==> src/rtl/pc_fetch.sv <==
// Program counter and fetch stage feeding the decoder from the bios instruction ROM.
// Latency: the ROM word at address A appears on instruction_out one posedge after end_c = A.
// Backpressure: stall_in freezes pc, IR and valid. A redirect wins over a stall and costs one bubble.
//
// Ports
//   clock_in, reset_in             single clock; synchronous active-high reset
//   stall_in                       hold pc, IR, pc_out and valid this cycle
//   halt_in                        decoder reports a halt instruction in the IR (only acted on when valid_out=1)
//   jump_en_in / jump_addr_in      unconditional redirect (highest priority redirect)
//   branch_en_in / branch_cond_in  conditional redirect to branch_addr_in, taken when cond=1
//   branch_addr_in
//   instruction_in                 ROM word at end_c (combinational from ROM)
//   end_c                          ROM read address (the pc register)
//   instruction_out / pc_out       instruction register and the address it was fetched from
//   valid_out                      IR holds a live instruction
//   halted_out                     fetch stopped in HALT (left only by reset)
//   error_out                      address bound violation; constant 0 unless PC_BOUND_CHECK_EN is defined
//
// Configuration macro: PC_BOUND_CHECK_EN
//   defined   : any next fetch address above max_addr halts the stage with error_out=1
//   undefined : no check; addresses wrap modulo 2**memory_size
//
// The ROM samples end_c on the negedge. end_c is a posedge register, so the address
// is stable for half a cycle before the ROM uses it.

module pc_fetch #(
    parameter int unsigned data_size   = 32,
    parameter int unsigned memory_size = 11,
    parameter int unsigned reset_addr  = 0,
    parameter int unsigned max_addr    = 100
) (
    input  logic                   clock_in,
    input  logic                   reset_in,
    input  logic                   stall_in,
    input  logic                   halt_in,
    input  logic                   jump_en_in,
    input  logic [memory_size-1:0] jump_addr_in,
    input  logic                   branch_en_in,
    input  logic                   branch_cond_in,
    input  logic [memory_size-1:0] branch_addr_in,
    input  logic [data_size-1:0]   instruction_in,
    output logic [memory_size-1:0] end_c,
    output logic [data_size-1:0]   instruction_out,
    output logic [memory_size-1:0] pc_out,
    output logic                   valid_out,
    output logic                   halted_out,
    output logic                   error_out
);

    localparam logic [memory_size-1:0] RESET_PC = memory_size'(reset_addr);
    localparam logic [memory_size-1:0] PC_ONE   = memory_size'(1);

    // max_addr has to be representable as an address; otherwise the bound
    // check could never fire and the configuration is almost certainly wrong.
    if (max_addr > ((1 << memory_size) - 1)) begin : g_max_addr_range
        $error("pc_fetch: max_addr does not fit in memory_size bits");
    end

    typedef enum logic {
        ST_RUN  = 1'b0,
        ST_HALT = 1'b1
    } state_t;

    // ------------------------------------------------------------------
    // State and datapath registers
    // ------------------------------------------------------------------
    state_t                 state_q,  state_d;
    logic [memory_size-1:0] pc_q,     pc_d;
    logic [data_size-1:0]   ir_q,     ir_d;
    logic [memory_size-1:0] pc_out_q, pc_out_d;
    logic                   valid_q,  valid_d;
`ifdef PC_BOUND_CHECK_EN
    logic                   error_q,  error_d;
`endif

    // ------------------------------------------------------------------
    // Request decode
    // ------------------------------------------------------------------
    logic                   redirect;    // jump, or taken branch
    logic [memory_size-1:0] target;      // redirect target, jump has priority
    logic [memory_size-1:0] seq_pc;      // sequential next address, wraps naturally
    logic [memory_size-1:0] next_fetch;  // the address end_c would move to this cycle
    logic                   advance;     // end_c would change this cycle
    logic                   halt_take;   // halt only counts against a live instruction
    logic                   bound_err;

    always_comb begin : req_decode
        redirect   = jump_en_in | (branch_en_in & branch_cond_in);
        target     = jump_en_in ? jump_addr_in : branch_addr_in;
        seq_pc     = pc_q + PC_ONE;
        next_fetch = redirect ? target : seq_pc;
        advance    = redirect | ~stall_in;
        halt_take  = halt_in & valid_q;
`ifdef PC_BOUND_CHECK_EN
        // Extend by one bit so the compare is unsigned and width-matched.
        bound_err  = advance & ({1'b0, next_fetch} > (memory_size + 1)'(max_addr));
`else
        bound_err  = 1'b0;
`endif
    end

    // ------------------------------------------------------------------
    // FSM process 1: state and datapath register
    // ------------------------------------------------------------------
    always_ff @(posedge clock_in) begin : state_reg
        if (reset_in) begin
            state_q  <= ST_RUN;
            pc_q     <= RESET_PC;
            ir_q     <= '0;
            pc_out_q <= '0;
            valid_q  <= 1'b0;
`ifdef PC_BOUND_CHECK_EN
            error_q  <= 1'b0;
`endif
        end else begin
            state_q  <= state_d;
            pc_q     <= pc_d;
            ir_q     <= ir_d;
            pc_out_q <= pc_out_d;
            valid_q  <= valid_d;
`ifdef PC_BOUND_CHECK_EN
            error_q  <= error_d;
`endif
        end
    end

    // ------------------------------------------------------------------
    // FSM process 2: next state and datapath
    // Priority inside RUN: halt > bound error > redirect > stall > sequential.
    // ------------------------------------------------------------------
    always_comb begin : next_state
        state_d  = state_q;
        pc_d     = pc_q;
        ir_d     = ir_q;
        pc_out_d = pc_out_q;
        valid_d  = valid_q;
`ifdef PC_BOUND_CHECK_EN
        error_d  = error_q;
`endif

        case (state_q)
            ST_RUN: begin
                if (halt_take) begin
                    // Everything freezes where it is; only valid drops.
                    state_d = ST_HALT;
                    valid_d = 1'b0;
                end else if (bound_err) begin
                    // Do not move to the illegal address; stop instead.
                    state_d = ST_HALT;
                    valid_d = 1'b0;
`ifdef PC_BOUND_CHECK_EN
                    error_d = 1'b1;
`endif
                end else if (redirect) begin
                    // The word currently on instruction_in is wrong-path:
                    // leave the IR alone and insert one bubble.
                    pc_d    = next_fetch;
                    valid_d = 1'b0;
                end else if (!stall_in) begin
                    pc_d     = next_fetch;
                    ir_d     = instruction_in;
                    pc_out_d = pc_q;
                    valid_d  = 1'b1;
                end
            end
            ST_HALT: begin
                // Only reset leaves HALT; all requests are ignored.
                valid_d = 1'b0;
            end
            default: begin
                state_d = ST_HALT;
                valid_d = 1'b0;
            end
        endcase
    end

    // ------------------------------------------------------------------
    // FSM process 3: outputs
    // ------------------------------------------------------------------
    always_comb begin : fsm_out
        halted_out = (state_q == ST_HALT);
    end

    assign end_c           = pc_q;
    assign instruction_out = ir_q;
    assign pc_out          = pc_out_q;
    assign valid_out       = valid_q;
`ifdef PC_BOUND_CHECK_EN
    assign error_out       = error_q;
`else
    assign error_out       = 1'b0;
`endif

endmodule

==> config.mk <==
export PLATFORM = ihp-sg13g2
export DESIGN_NAME = pc_fetch
export DESIGN_NICKNAME = d
export VERILOG_FILES = /design/src/rtl/pc_fetch.sv
export SDC_FILE = /design/constraint.sdc
export NUM_CORES = 1
export LEC_CHECK = 0
export ABC_CLOCK_PERIOD_IN_PS = 1650
export BUFFER_PORTS_ARGS = -buffer_cell sg13g2_buf_2
export CAP_MARGIN = 5
export CORE_MARGIN = 24
export CORE_UTILIZATION = 54
export DETAILED_ROUTE_END_ITERATION = 12
export PLACE_DENSITY = 0.85
export SLEW_MARGIN = 20
export SYNTH_ARGS = -nofsm -noshare
export SYNTH_HDL_FRONTEND = slang
export SYNTH_SLANG_ARGS = --single-unit
==> constraint.sdc <==
create_clock -name clock_in -period 1.65 [get_ports clock_in]
set_input_delay 0.33 -clock clock_in [delete_from_list [all_inputs] [get_ports clock_in]]
set_output_delay 0.33 -clock clock_in [all_outputs]
set_load 0.02 [all_outputs]
# Word-level counts from Yosys, hierarchy flattened

Index checks and enable logic that the tools add are counted.

Bits in registers: 56
Input port bits: 61
Output and inout port bits: 57
Logic and storage cells: 27

Add/sub/neg operators: 1
Eq/ne operators: 2
Muxes and demuxes: 10
Bitwise operators: 7
Reductions and logical operators: 2

Operator list:

| operator                                      | number |
|---|---|
| 2-to-1 mux 11 bit                             | 4 |
| adder 11 x 1 -> 11 bit, second input constant | 1 |
| 2-to-1 mux 1 bit                              | 5 |
| != test 4 bit, second input constant          | 1 |
| inverter 1 bit                                | 4 |
| AND reduction 4 bit                           | 1 |
| AND reduction 3 bit                           | 1 |
| bitwise AND 1 bit                             | 2 |
| != test 2 x 1 -> 1 bit, second input constant | 1 |
| one-hot mux 1 bit (2 select lines)            | 1 |
| OR 1 bit                                      | 1 |

# Depth between registers and ports, before layout

Word-level depth: 5
Depth in mapped cells: 7

# Worst setup path after synthesis

OpenSTA, ideal clock, no wires.

Path type: input to register
Start: in branch_cond_in
End: reg pc_out_q[0], in the netlist pc_out[0]
Arrival time: 0.905 ns
Data required time: 1.524 ns
Slack: 0.619 ns
Stages on the path: 7
Path through: a21o_1 -> buf_4 -> nor3_2 -> buf_8 -> buf_8 -> nand2_1 -> a21oi_1

Longest elaborated chain between the ends: 4

RTL lines:

| what                                 | line | text |
|---|---|---|
| from (decl)                          | 39   | `input logic branch_cond_in,` |
| bitwise AND 1 bit                    | 88   | `redirect = jump_en_in \| (branch_en_in & branch_cond_in);` |
| OR 1 bit                             | 88   |  |
| inverter 1 bit (no source line)      | n/a  |  |
| AND reduction 4 bit (no source line) | n/a  |  |
| to (signal assigned)                 | 119  | `pc_out_q <= pc_out_d;` |
| to (decl)                            | 70   | `logic [memory_size-1:0] pc_out_q, pc_out_d;` |

Every way passes these cells.
A chain may end at the register's enable or synchronous reset.

# Worst setup path in the final report

Start: reg valid_q, in the netlist valid_out
End: reg ir_q[19], in the netlist instruction_out[19]

Longest elaborated chain between the ends: 3

RTL lines:

| what                                 | line | text |
|---|---|---|
| from (decl)                          | 71   | `logic valid_q, valid_d;` |
| from (signal assigned)               | 120  | `valid_q <= valid_d;` |
| bitwise AND 1 bit                    | 93   | `halt_take = halt_in & valid_q;` |
| inverter 1 bit (no source line)      | n/a  |  |
| AND reduction 4 bit (no source line) | n/a  |  |
| to (signal assigned)                 | 118  | `ir_q <= ir_d;` |
| to (decl)                            | 69   | `logic [data_size-1:0] ir_q, ir_d;` |

Every way passes these cells.

==> impl_metrics.csv <==
group,metric,value,unit
floorplan,io_pins,118,
run_status,outcome,"completed",
clock_network,cts_buffers,9,
timing,period_minus_slack,1.24,ns
drt,wire_per_inst,24.4,um
floorplan,die_area,0.0212,sq mm
critical_path,worstPathMaxFanout,8,
floorplan,start_util,0.559,
grt,antenna_found_initial,0,
synthesis,syn_avg_cell_area,16.2,sq um
grt,grt_max_degree,9,
timing,drv_slew,0,
synthesis,yosysMostFrequentCell,"nand2_1",
cells_and_area,stdcell_count,505,
cells_and_area,drive_gt1_frac,0.263,
synthesis,synth_flop_cell,"dfrbpq_1",
synthesis,synth_area_leader_cell,"dfrbpq_1",
clock_network,cts_tree,"done",
synthesis,synth_seq_area_share,0.533,
critical_path,r2r_setup_slack,0.41,ns
critical_path,crit_start,"valid_out",
drt,drt_iter0_markers,192,
synthesis,synthTopCellsByArea,"dfrbpq_1, nand2_1, a21oi_1",
critical_path,crit_type,"reg -> reg",
place,dp_slack,0.196,ns
floorplan,rows,25,
cells_and_area,utilization,0.726,
timing,post-route-period-util,0.752,
timing,finalSetupTns,0,ns
critical_path,end_kind,"register",
synthesis,synth_area,0.00514,sq mm
drt,antenna_left,0,
timing,maxSlewHeadroom,0.888,
timing,drv_fanout,0,
cells_and_area,fillerInstances,449,
clock_network,post_cts_resized,0,
critical_path,crit_required,1.75,ns
place,dp_hpwl,10300,um
timing,worstMarginPinSlew,0.280,ns
timing,clock_skew,0.00483,ns
critical_path,cp-start-kind,"register",
synthesis,synth_compound_area_frac,0.167,
pwr,p_per_area,409,mW/mm^2
critical_path,cp.arrival,1.34,ns
drt,firstDrtPassIters,4,
place,dpl-instance-area,0.00656,sq mm
drt,drc_errors,0,
grt,grt_util_all_layers,0.0787,
clock_network,clkTransAtPathRegs,0.05,ns
timing,whs,0.262,ns
worst_hold_path,min_path_cells,3,
clock_network,cts_buffer_depth,2,
cells_and_area,finish.instance_area,0.00669,sq mm
place,place_inst,496,
grt,grt_overflow,0,
synthesis,synthTopCellsByCount,"nand2_1, dfrbpq_1, a21oi_1",
clock_network,postCtsSetupBuffers,0,
drt,vias,2745,
floorplan,die_h,146,um
floorplan,core_area,0.00921,sq mm
synthesis,synth-xor-area-share,0,
synthesis,synthCells,317,
grt,grt_pass1_vias,2834,
clock_network,cts.sinks,56,
synthesis,ys_types,30,
timing,rsz0062_at_grt,"no",
drt,drt-total-wl,12300,um
drt,avgViaCountPerCell,5.44,
synthesis,synth_top_area_frac,0.533,
floorplan,die_w,146,um
synthesis,synth-seq-cells,56,
synthesis,synth_warnings,1,
grt,grt_pass1_wl,18800,um
pwr,vdd_drop_max,5.31,mV
place,finalWeightedCongestion,0.557,
clock_network,cts_hold_buf,0,
timing,layout_setup_ws,0.409,ns
cells_and_area,area_delta_synth_final,30.0,%
critical_path,r2r-start,"valid_out",
clock_network,cts_root_buf,"buf_4",
run,maxCapViolCount,0,
pwr,p_leak,190,nW
floorplan,tap_cells,0,
cells_and_area,diodes,0,
clock_network,htreeDepth,3,
critical_path,rr_worst_depth,6,
synthesis,synthMuxAreaShare,0.0176,
synthesis,synthSimpleGateAreaFrac,0.219,
timing,setup-violations-final,0,
pwr,fin_total_pwr,2.73,mW
cells_and_area,nets,568,
worst_hold_path,holdCritStartpoint,"instruction_in[20]",
timing,hold_viol,0,
worst_hold_path,hold_path_class,"in -> reg",
synthesis,synth_comb_area_leader,"simple AND/OR/NAND/NOR gates",
place,port-buffer-count,116,
timing,fmax,806,MHz
clock_network,clock_latency,0.23,ns
-- flip-flops by register name, indices dropped and copies added, names as in the netlist --
register,flops
valid_out,1
pc_out,11
instruction_out,32
halted_out,1
end_c,11
-- area by class of cell --
| type | count | area (sq um) | share of cell area |
|---|---|---|---|
| Sequential cell | 56 | 2740 | 0.410 |
| Multi-Input combinational cell | 231 | 2080 | 0.311 |
| Timing Repair Buffer | 148 | 1300 | 0.194 |
| Tie cell | 57 | 414 | 0.0619 |
| Clock buffer | 9 | 131 | 0.0195 |
| Inverter | 4 | 21.8 | 0.00326 |
-- cells by family (layout without fill, tap and decap cells) --
group	Yosys count	after routing
other	2	57
AOI/OAI and AO/OA	87	87
DFF	56	56
muxes	5	5
buffers and inverters	28	161
and+or+nand+nor	139	139
-- worst max-delay path, cell delays in order (launching register included) --
cell	delay [ns]
dfrbpq_1	0.20
a21o_1	0.19
nor3_2	0.14
buf_1	0.19
buf_1	0.20
nand2_1	0.09
a21oi_1	0.10
-- routing by layer --
metal | vias up | track usage | wire [um]
Metal2 | 1238 | 0.204 | 6670
Metal1 | 1450 | - | -
Metal3 | 57 | 0.120 | 5320
Metal5 | - | 0 | 0
Metal4 | 0 | 0 | 316
-- cell usage in the layout (no fill, tap or decap), drive strengths merged, types with 2 or more instances in the layout --
cell | netlist | routed
buf | 24 | 157
mux2 | 5 | 5
inv | 4 | 4
tiehi | 1 | 56
nor2 | 6 | 6
and2 | 5 | 5
a221oi | 9 | 9
a21o | 4 | 4
o21ai | 17 | 17
nand3b | 3 | 3
nor4 | 3 | 3
nor3 | 6 | 6
nor2b | 8 | 8
nand2 | 92 | 92
nand3 | 5 | 5
and3 | 4 | 4
dfrbpq | 56 | 56
a21oi | 56 | 56
or2 | 2 | 2
nand2b | 3 | 3
-- path summary, 6_finish.rpt --
check / to
worst min register to register: instruction_out[17]
worst max-delay path: instruction_out[19]
worst min-delay path: instruction_out[20]
worst max register to register: instruction_out[19]
-- where the power goes --
part           internal [mW]  switching [mW]
Clock                  0.201           0.273
Sequential              1.91          0.0341
Combinational          0.131           0.185
Total                   2.24           0.493
Power figures use the tool's default switching activity.
